File: config.mk
export PLATFORM = asap7
export DESIGN_NAME = lane_tx_scheduler_flat
export DESIGN_NICKNAME = d
export VERILOG_FILES = /design/src/rtl/lane_tx_scheduler_if.sv /design/src/rtl/lane_tx_scheduler.sv /design/src/flat_wrapper.sv
export SDC_FILE = /design/constraint.sdc
export NUM_CORES = 1
export LEC_CHECK = 0
export ABC_AREA = 1
export ABC_CLOCK_PERIOD_IN_PS = 680
export BUFFER_PORTS_ARGS = -buffer_cell BUFx2_ASAP7_75t_R
export CORE_ASPECT_RATIO = 1.5
export CORE_MARGIN = 1.5
export CORE_UTILIZATION = 55
export CORNER = TC
export DETAILED_ROUTE_END_ITERATION = 10
export PLACE_DENSITY = 0.76
export SLEW_MARGIN = 25
export SYNTH_ARGS = -nofsm -noshare
export SYNTH_HDL_FRONTEND = slang
export SYNTH_SLANG_ARGS = --single-unit
File: constraint.sdc
# times in ps, capacitances in fF
create_clock -name clk_2f -period 680 [get_ports clk_2f]
set_input_delay 68 -clock clk_2f [delete_from_list [all_inputs] [get_ports clk_2f]]
set_output_delay 68 -clock clk_2f [all_outputs]
set_load 3 [all_outputs]
File: src/rtl/lane_tx_scheduler_if.sv
// Lane scheduler bus: two lane byte streams in, scheduled byte slot and lane status out.
// No storage or latency of its own; master drives lane bytes and pause, slave returns the slot.
// Backpressure comes only from pause (downstream) and is reported upstream via afull/overflow.
interface lane_tx_scheduler_if;
    logic [7:0] data_0;
    logic       valid_0;
    logic [7:0] data_1;
    logic       valid_1;
    logic       pause;
    logic [7:0] data_out;
    logic       valid_out;
    logic       grant;
    logic       afull_0;
    logic       afull_1;
    logic       overflow_0;
    logic       overflow_1;

    modport master (
        output data_0, valid_0, data_1, valid_1, pause,
        input  data_out, valid_out, grant, afull_0, afull_1, overflow_0, overflow_1
    );

    modport slave (
        input  data_0, valid_0, data_1, valid_1, pause,
        output data_out, valid_out, grant, afull_0, afull_1, overflow_0, overflow_1
    );
endinterface

File: src/rtl/lane_tx_scheduler.sv
// Generic synchronous FIFO: a push is written at the edge, the head is readable the next cycle.
// Latency: 1 edge from push to head visible.
// Backpressure: a push while full is ignored; a pop while empty is ignored.
module lane_fifo #(
    parameter int WIDTH = 8,
    parameter int DEPTH = 4
) (
    input  logic                   clk,
    input  logic                   rst_n,
    input  logic                   push,
    input  logic [WIDTH-1:0]       push_dat,
    input  logic                   pop,
    output logic [WIDTH-1:0]       head_dat,
    output logic [$clog2(DEPTH):0] count,
    output logic                   full
);
    localparam int AW = $clog2(DEPTH);
    localparam int CW = AW + 1;

    logic [WIDTH-1:0] mem [DEPTH];
    logic [AW-1:0]    wr_ptr;
    logic [AW-1:0]    rd_ptr;
    logic             push_ok;
    logic             pop_ok;

    assign full     = (count == CW'(DEPTH));
    assign push_ok  = push && !full;
    assign pop_ok   = pop && (count != '0);
    assign head_dat = mem[rd_ptr];

    // DEPTH is a power of two, so the pointers wrap by natural overflow.
    always_ff @(posedge clk or negedge rst_n) begin
        if (!rst_n) begin
            wr_ptr <= '0;
            rd_ptr <= '0;
            count  <= '0;
        end else begin
            if (push_ok) wr_ptr <= wr_ptr + 1'b1;
            if (pop_ok)  rd_ptr <= rd_ptr + 1'b1;
            count <= count + CW'(push_ok) - CW'(pop_ok);
        end
    end

    always_ff @(posedge clk) begin
        if (push_ok) mem[wr_ptr] <= push_dat;
    end
endmodule

// Two-lane byte scheduler: per-lane FIFOs, round-robin grant of one output byte slot, idle fill.
// Latency: byte pushed at edge k into an empty, uncontested lane is on data_out after edge k+1.
// Backpressure: pause holds the output and pops nothing; pushes continue, drops set sticky overflow.
module lane_tx_scheduler #(
    parameter int          DEPTH     = 4,
    parameter int          AF_THRESH = 3,
    parameter logic [7:0]  IDLE_SYM  = 8'hBC
) (
    input  logic                 clk_2f,
    input  logic                 reset_L,
    lane_tx_scheduler_if.slave   bus
);
    localparam int CW = $clog2(DEPTH) + 1;

    logic [CW-1:0] cnt_0, cnt_1;
    logic [CW-1:0] cnt_nxt_0, cnt_nxt_1;
    logic [7:0]    head_0, head_1;
    logic          full_0, full_1;
    logic          elig_0, elig_1;
    logic          push_0, push_1;
    logic          pop_0, pop_1;
    logic          win;
    logic          last_grant;

    logic [7:0]    data_out_q;
    logic          valid_out_q;
    logic          grant_q;
    logic          afull_0_q, afull_1_q;
    logic          overflow_0_q, overflow_1_q;

    lane_fifo #(.WIDTH(8), .DEPTH(DEPTH)) u_fifo_0 (
        .clk      (clk_2f),
        .rst_n    (reset_L),
        .push     (push_0),
        .push_dat (bus.data_0),
        .pop      (pop_0),
        .head_dat (head_0),
        .count    (cnt_0),
        .full     (full_0)
    );

    lane_fifo #(.WIDTH(8), .DEPTH(DEPTH)) u_fifo_1 (
        .clk      (clk_2f),
        .rst_n    (reset_L),
        .push     (push_1),
        .push_dat (bus.data_1),
        .pop      (pop_1),
        .head_dat (head_1),
        .count    (cnt_1),
        .full     (full_1)
    );

    // Eligibility uses pre-edge counts, so a byte pushed this edge waits one cycle.
    always_comb begin
        elig_0    = (cnt_0 != '0);
        elig_1    = (cnt_1 != '0);
        win       = (elig_0 && elig_1) ? ~last_grant : elig_1;
        pop_0     = !bus.pause && elig_0 && !win;
        pop_1     = !bus.pause && elig_1 && win;
        push_0    = bus.valid_0 && !full_0;
        push_1    = bus.valid_1 && !full_1;
        cnt_nxt_0 = cnt_0 + CW'(push_0) - CW'(pop_0);
        cnt_nxt_1 = cnt_1 + CW'(push_1) - CW'(pop_1);
    end

    always_ff @(posedge clk_2f or negedge reset_L) begin
        if (!reset_L) begin
            data_out_q   <= 8'h00;
            valid_out_q  <= 1'b0;
            grant_q      <= 1'b0;
            last_grant   <= 1'b1;
            afull_0_q    <= 1'b0;
            afull_1_q    <= 1'b0;
            overflow_0_q <= 1'b0;
            overflow_1_q <= 1'b0;
        end else begin
            afull_0_q <= (cnt_nxt_0 >= CW'(AF_THRESH));
            afull_1_q <= (cnt_nxt_1 >= CW'(AF_THRESH));
            if (bus.valid_0 && full_0) overflow_0_q <= 1'b1;
            if (bus.valid_1 && full_1) overflow_1_q <= 1'b1;
            if (!bus.pause) begin
                if (elig_0 || elig_1) begin
                    data_out_q  <= win ? head_1 : head_0;
                    valid_out_q <= 1'b1;
                    grant_q     <= win;
                    last_grant  <= win;
                end else begin
                    data_out_q  <= IDLE_SYM;
                    valid_out_q <= 1'b0;
                end
            end
        end
    end

    assign bus.data_out   = data_out_q;
    assign bus.valid_out  = valid_out_q;
    assign bus.grant      = grant_q;
    assign bus.afull_0    = afull_0_q;
    assign bus.afull_1    = afull_1_q;
    assign bus.overflow_0 = overflow_0_q;
    assign bus.overflow_1 = overflow_1_q;
endmodule

File: src/flat_wrapper.sv
// flat-port wrapper written by rule: the top's interface ports become plain ports
module lane_tx_scheduler_flat 
#(
    parameter int          DEPTH     = 4,
    parameter int          AF_THRESH = 3,
    parameter logic [7:0]  IDLE_SYM  = 8'hBC
)
  (clk_2f, reset_L, bus_data_0, bus_valid_0, bus_data_1, bus_valid_1, bus_pause, bus_data_out, bus_valid_out, bus_grant, bus_afull_0, bus_afull_1, bus_overflow_0, bus_overflow_1);
  lane_tx_scheduler_if bus_i ();
  input  logic clk_2f;
  input  logic reset_L;
  input wire logic [$bits(bus_i.data_0)-1:0] bus_data_0;
  input wire logic [$bits(bus_i.valid_0)-1:0] bus_valid_0;
  input wire logic [$bits(bus_i.data_1)-1:0] bus_data_1;
  input wire logic [$bits(bus_i.valid_1)-1:0] bus_valid_1;
  input wire logic [$bits(bus_i.pause)-1:0] bus_pause;
  output wire logic [$bits(bus_i.data_out)-1:0] bus_data_out;
  output wire logic [$bits(bus_i.valid_out)-1:0] bus_valid_out;
  output wire logic [$bits(bus_i.grant)-1:0] bus_grant;
  output wire logic [$bits(bus_i.afull_0)-1:0] bus_afull_0;
  output wire logic [$bits(bus_i.afull_1)-1:0] bus_afull_1;
  output wire logic [$bits(bus_i.overflow_0)-1:0] bus_overflow_0;
  output wire logic [$bits(bus_i.overflow_1)-1:0] bus_overflow_1;
  assign bus_i.data_0 = bus_data_0;
  assign bus_i.valid_0 = bus_valid_0;
  assign bus_i.data_1 = bus_data_1;
  assign bus_i.valid_1 = bus_valid_1;
  assign bus_i.pause = bus_pause;
  assign bus_data_out = bus_i.data_out;
  assign bus_valid_out = bus_i.valid_out;
  assign bus_grant = bus_i.grant;
  assign bus_afull_0 = bus_i.afull_0;
  assign bus_afull_1 = bus_i.afull_1;
  assign bus_overflow_0 = bus_i.overflow_0;
  assign bus_overflow_1 = bus_i.overflow_1;
  lane_tx_scheduler #(.DEPTH(DEPTH), .AF_THRESH(AF_THRESH), .IDLE_SYM(IDLE_SYM)) u_core (.clk_2f(clk_2f), .reset_L(reset_L), .bus(bus_i));
endmodule
# Word-level counts from Yosys, hierarchy flattened
# Memories as Yosys holds them, arrays and structs flattened.
# Cells that the tools add are included.
[word_totals] n_memories=2 input_bits=21 ff_bits=29 ram_bits=64
[classes] add_sub_neg=12 n_bitwise=2 n_mux=8 reduce_logical=21 order_cmp=2 eq_ne=2
[memory_table] name="u_core.u_fifo_0.mem" words=4 word_bits=8 read_ports=1 rd_ports_with_merged_regs=0 write_ports=1 line="lane_tx_scheduler.sv:20" text="logic [WIDTH-1:0] mem [DEPTH];"
[memory_table] name="u_core.u_fifo_1.mem" words=4 word_bits=8 read_ports=1 rd_ports_with_merged_regs=0 write_ports=1 line="lane_tx_scheduler.sv:20"
[ops] cell="2-to-1 mux 8 bit" count=2
[ops] cell="logical AND 1 bit" count=13
[ops] cell="adder 3 x 1 -> 3 bit" count=4
[ops] cell="subtractor 3 x 1 -> 3 bit" count=4
[ops] cell="adder 2 x 1 -> 2 bit, second input constant" count=4
[ops] cell="equality test 3 bit, second input constant" count=2
[ops] cell="greater-or-equal comparator 3 x 2 -> 1 bit, second input constant" count=2
[ops] cell="2-to-1 mux 1 bit" count=6
[ops] cell="nonzero test 3 bit" count=2
[ops] cell="logical NOT 1 bit" count=4
[ops] cell="inverter 1 bit" count=2
[ops] cell="AND reduction 2 bit" count=1
[ops] cell="logical OR 1 bit" count=1

# Depth between registers and ports, before layout
[logic_depth] word_depth=7 mapped_depth=10 depth_no_buf=9

# Hierarchy
# From an unflattened synthesis, not the netlist that was laid out.
[unflattened] hier_cells=604 hier_area_um2=77.303
[modules_own_cells] module="lane_fifo (u_core.u_fifo_1)" cells_per_inst=245 instances=1 area_per_inst_um2=31.537 seq_area_each_um2=11.985
[modules_own_cells] module="lane_fifo (u_core.u_fifo_0)" cells_per_inst=245 instances=1 area_per_inst_um2=31.507 seq_area_each_um2=11.985
[modules_own_cells] module="lane_tx_scheduler" cells_per_inst=114 instances=1 area_per_inst_um2=14.259 seq_area_each_um2=5.686

# Least setup slack after synthesis
# Ideal clock, no wire load.
[synth_path] path_type="reg-to-reg" from="register u_core.u_fifo_0.count[2]" to="register u_core.afull_0_q (netlist: u_core.bus.afull_0)" setup_slack_ps=382.0 stages_incl_launch_ff=9 setup_time_ps=28.3 t_arrival_ps=269.7 path_cell_list="DFFASRHQNx1 > INVx1 > OAI21x1 > AOI21x1 > NAND2x1 > NAND2x1 > INVx1 > OAI21x1 > NAND3x1"
[synth_between] elab_chain_len=7 word_cells_on_any_way=12 cone_classes="2 x add/sub; 1 x order compare; 1 x eq/ne; 1 x mux; 7 x reduce/logical"
[synth_lines] item="start, declared" line="lane_tx_scheduler.sv:14" text="output logic [$clog2(DEPTH):0] count,"
[synth_lines] item="start signal, assigned" line="lane_tx_scheduler.sv:40" text="count <= count + CW'(push_ok) - CW'(pop_ok);"
[synth_lines] item="parallel branches: the longest is 5 deep, another holds adder 3 x 1 -> 3 bit"
[synth_lines] item="subtractor 3 x 1 -> 3 bit (*)" line="lane_tx_scheduler.sv:110" text="cnt_nxt_0 = cnt_0 + CW'(push_0) - CW'(pop_0);"
[synth_lines] item="greater-or-equal comparator 3 x 2 -> 1 bit (*)" line="lane_tx_scheduler.sv:125" text="afull_0_q <= (cnt_nxt_0 >= CW'(AF_THRESH));"
[synth_lines] item="end signal, assigned" line="lane_tx_scheduler.sv:125"
[synth_lines] item="end, declared" line="lane_tx_scheduler.sv:76" text="logic afull_0_q, afull_1_q;"
# Every way passes the cells marked *.
# A chain may end at the register's enable or synchronous reset.

# Worst setup path after layout
[layout_path] from="register u_core.u_fifo_1.rd_ptr[0]" to="register u_core.data_out_q[7] (netlist: u_core.bus.data_out[7])"
[layout_between] elab_chain_len=3
[layout_lines] item="start, declared" line="lane_tx_scheduler.sv:22" text="logic [AW-1:0] rd_ptr;"
[layout_lines] item="start signal, assigned" line="lane_tx_scheduler.sv:39" text="if (pop_ok) rd_ptr <= rd_ptr + 1'b1;"
[layout_lines] item="memory (4 x 8 bit)"
[layout_lines] item="2-to-1 mux 8 bit" line="lane_tx_scheduler.sv:131" text="data_out_q <= win ? head_1 : head_0;"
[layout_lines] item="2-to-1 mux 8 bit" line="lane_tx_scheduler.sv:130" text="if (elig_0 || elig_1) begin"
[layout_lines] item="end signal, assigned" line="lane_tx_scheduler.sv:131"
[layout_lines] item="end, declared" line="lane_tx_scheduler.sv:73" text="logic [7:0] data_out_q;"
# No other way between the ends.

==> impl_metrics.env <==
export IMPL_drc=0
export IMPL_critPathMostFrequentCell="AO21x1"
export IMPL_yosys_top_cells_area="DFFHQNx1, DFFASRHQNx1, AO21x1, NOR2x1, NAND2x1"
export IMPL_syn_area_sq_um=65.9
export IMPL_cts_buffers=9
export IMPL_layout_drive_gt1_share=0.209
export IMPL_irDropWorstVdd_uv=2650
export IMPL_cts_hold_buf=0
export IMPL_worst_path_max_fanout=19
export IMPL_relSlewSlack=0.498
export IMPL_fin_ws_ps=309
export IMPL_dp_worst_setup_slack_ps=294
export IMPL_die_w_um=11.9
export IMPL_ys_top_cells_by_count="AO21x1, DFFHQNx1, NOR2x1"
export IMPL_ys_warnings_count=1
export IMPL_worst_ep_arrival_time_ps=414
export IMPL_synth_top_cell_by_area="DFFHQNx1"
export IMPL_via_per_inst=6.34
export IMPL_whs_ps=17.7
export IMPL_switching_share=0.381
export IMPL_rsz0062_at_grt="no"
export IMPL_skew_ps=5.05
export IMPL_synthCells=479
export IMPL_syn_to_final_growth_pct=8.28
export IMPL_p_comb_frac=0.469
export IMPL_cap_violations=0
export IMPL_die_h_um=16.4
export IMPL_crit_slowest_cell="DFFASRHQNx1"
export IMPL_syn_area_per_cell_sq_um=0.138
export IMPL_yosys_cell_types_count=33
export IMPL_post_place_cells=613
export IMPL_fillers=628
export IMPL_finalSetupTns_ps=0
export IMPL_final_area_sq_um=71.3
export IMPL_p_seq_frac=0.420
export IMPL_grt_max_degree=30
export IMPL_detailed_place_hpwl_um=799
export IMPL_ctsResizeCount=0
export IMPL_ys_flop_type="DFFHQNx1"
export IMPL_crit_family="flip-flops"
export IMPL_final_hold_viol_count=0
export IMPL_rows=49
export IMPL_synth_top_area_frac=0.283
export IMPL_port_buffers=34
export IMPL_register_area_sq_um=29.7
export IMPL_cts_buffer_depth=2
export IMPL_ys_seq_elements=93
export IMPL_htreeDepth=3
export IMPL_critPathLaunchType="flop"
export IMPL_io_pin_count=35
export IMPL_place_area_sq_um=69.5
export IMPL_wl_um=1090
export IMPL_worst_pin_slew_ps=161
export IMPL_critPathMaxStageDelay_ps=125
export IMPL_pwr_share_clk=0.111
export IMPL_ant_nets=0
export IMPL_synth_seq_area_share=0.450
export IMPL_synthMostInstantiatedCell="AO21x1"
export IMPL_m4WireLength_um=69
export IMPL_core_sq_um=118
export IMPL_async_reset_ff_frac=0.312
export IMPL_crit_required_ps=723
export IMPL_crit_buf_inv=1
export IMPL_worstSetupPathType="flop to flop"
export IMPL_drtPass1Iterations=2
export IMPL_m3_length_um=583
export IMPL_min_period_ps=371
export IMPL_cts_tree="done"
export IMPL_grt_pass1_vias=3852
export IMPL_hold_path_class="input pin to asynchronous set/reset pin"
export IMPL_finalMaxSlewViolations=0
export IMPL_cts_root_buf="BUFx4"
export IMPL_switchingPower_w=0.000346
export IMPL_overflow=0
export IMPL_leakage_nw=48.4
export IMPL_antenna_cells=0
export IMPL_power_density_mw_per_mm2=12700
export IMPL_vias=3979
export IMPL_worstSkewPairLatency_ps=66
export IMPL_fp_dieArea_sq_um=196
export IMPL_setup_viol=0
export IMPL_multi_input_comb_area_sq_um=30.9
export IMPL_track_usage=0.0712
export IMPL_grt_pass1_wl_um=1800
export IMPL_status="complete, no violations"
export IMPL_fin_crit_sh=0.546
export IMPL_stdcell_count=628
export IMPL_postCtsSetupRepairBufs=0
export IMPL_start_util=0.559
export IMPL_layout_nets=547
export IMPL_clock_fmax_mhz=2690
export IMPL_crit_path_end_kind="flop"
export IMPL_wl_m2_um=407
export IMPL_wl_per_cell_um=1.74
export IMPL_place_gp_congestion=0.561
export IMPL_clk_pin_slew_ps=28
export IMPL_cts_sinks=93
export IMPL_path_cells="INVx1 > AO21x1 > AO21x1 > AND2x2 > AO21x1 > OAI22x1"
export IMPL_p_int_w=0.000561
export IMPL_drt_iter0_markers=69
==> metal layers <==
layer	track usage	vias to the layer above	share of wire
M1	-	1624	-
M7	0	-	0
M3	0.155	142	0.53
M2	0.151	2185	0.37
M5	0.0223	0	0.027
M6	0	0	0
M4	0.0163	28	0.063
==> metrics by stage <==
stage                      util  power [W]
after floorplan               -   0.000780
after global placement    0.589   0.000809
after detailed placement  0.589   0.000814
after CTS                 0.605   0.000910
after global routing      0.605   0.000941
final                     0.605   0.000908
==> area by class of cell <==
type,count,area share
Timing Repair Buffer,34,0.0347
Tap cell,98,0.0401
Clock buffer,13,0.0239
Multi-Input combinational cell,307,0.432
Inverter,52,0.0333
Sequential cell,93,0.416
Clock inverter,2,0.00204
Tie cell,29,0.0178
==> worst paths after layout <==
kind	start	to	slack, ps	cells after the start
hold / removal	reset_L	u_core.u_fifo_1.count[2]$_DFF_PN0_	18	1
setup / recovery	u_core.u_fifo_1.rd_ptr[0]$_DFFE_PN0P_	u_core.bus.data_out[7]$_DFFE_PN0N_	309	6
hold reg to reg	u_core.bus.data_out[4]$_DFFE_PN0N_	u_core.bus.data_out[4]$_DFFE_PN0N_	58	1
min in group clk_2f	bus_valid_1	u_core.bus.overflow_1$_DFFE_PN0P_	20	2
setup reg to reg	u_core.u_fifo_1.rd_ptr[0]$_DFFE_PN0P_	u_core.bus.data_out[7]$_DFFE_PN0N_	309	6
max in group asynchronous	reset_L	u_core.last_grant$_DFFE_PN1P_	598	1
==> worst register-to-register path, delay by kind of cell (launching register included) <==
family / cells / stage delay, ps
flip-flops: 1 / 125
AO/OA/AOI/OAI: 4 / 106
buffers and inverters: 1 / 98
AND/OR/NAND/NOR: 1 / 21
==> layout by cell type (no fill, tap or decap), types with 2 or more instances in the layout <==
cell type / netlist / layout
AO21x1: 96 / 96
INVx3: 2 / 4
AOI221x1: 3 / 3
DFFHQNx1: 64 / 64
NAND2x1: 46 / 46
OR2x2: 2 / 2
NAND2x2: 5 / 5
BUFx4: 0 / 9
OAI22x1: 4 / 4
TIEHIx1: 1 / 29
INVx1: 49 / 49
NOR2x1: 52 / 52
AND3x1: 5 / 5
NOR3x1: 3 / 3
AOI21x1: 11 / 11
NOR2x2: 2 / 2
AO221x1: 2 / 2
NAND3x1: 8 / 8
BUFx4f: 1 / 3
DFFASRHQNx1: 29 / 29
AND2x2: 5 / 5
BUFx2: 11 / 34
OA21x2: 35 / 35
OR3x1: 4 / 4
XOR2x2: 9 / 9
OAI21x1: 11 / 11
==> power by group through the flow <==
stage	clock (W)	sequential [W]	combinational, W
5_1_grt	0.000105	0.000388	0.000447
6_report	0.000101	0.000382	0.000425
4_1_cts	0.000101	0.000382	0.000427
2_1_floorplan	0	0.000359	0.000420
3_3_place_gp	0	0.000389	0.000420
3_5_place_dp	0	0.000389	0.000425
==> logic make-up (layout without fill, tap and decap cells) <==
| family | Yosys count | after routing | synth area share |
|---|---|---|---|
| and+or+nand+nor | 132 | 132 | 0.194 |
| AOI/OAI and AO/OA | 164 | 164 | 0.248 |
| DFF | 93 | 93 | 0.450 |
| other | 1 | 29 | 0.000664 |
| buffers and inverters | 78 | 101 | 0.0810 |
| xor gates and xnor gates | 11 | 11 | 0.0270 |
==> state kept, by name, indices dropped and copies added (netlist names) <==
name                    flops
u_core.u_fifo_1.wr_ptr      2
u_core.u_fifo_1.count       3
u_core.u_fifo_1.mem        32
u_core.last_grant           1
u_core.bus.afull_1          1
u_core.u_fifo_1.rd_ptr      2
u_core.bus.grant            1
u_core.bus.overflow_1       1
u_core.bus.overflow_0       1
u_core.bus.valid_out        1
u_core.u_fifo_0.rd_ptr      2
u_core.u_fifo_0.mem        32
u_core.bus.data_out         8
u_core.u_fifo_0.wr_ptr      2
u_core.u_fifo_0.count       3
u_core.bus.afull_0          1
Note: power is estimated with default switching activity, not from simulation.
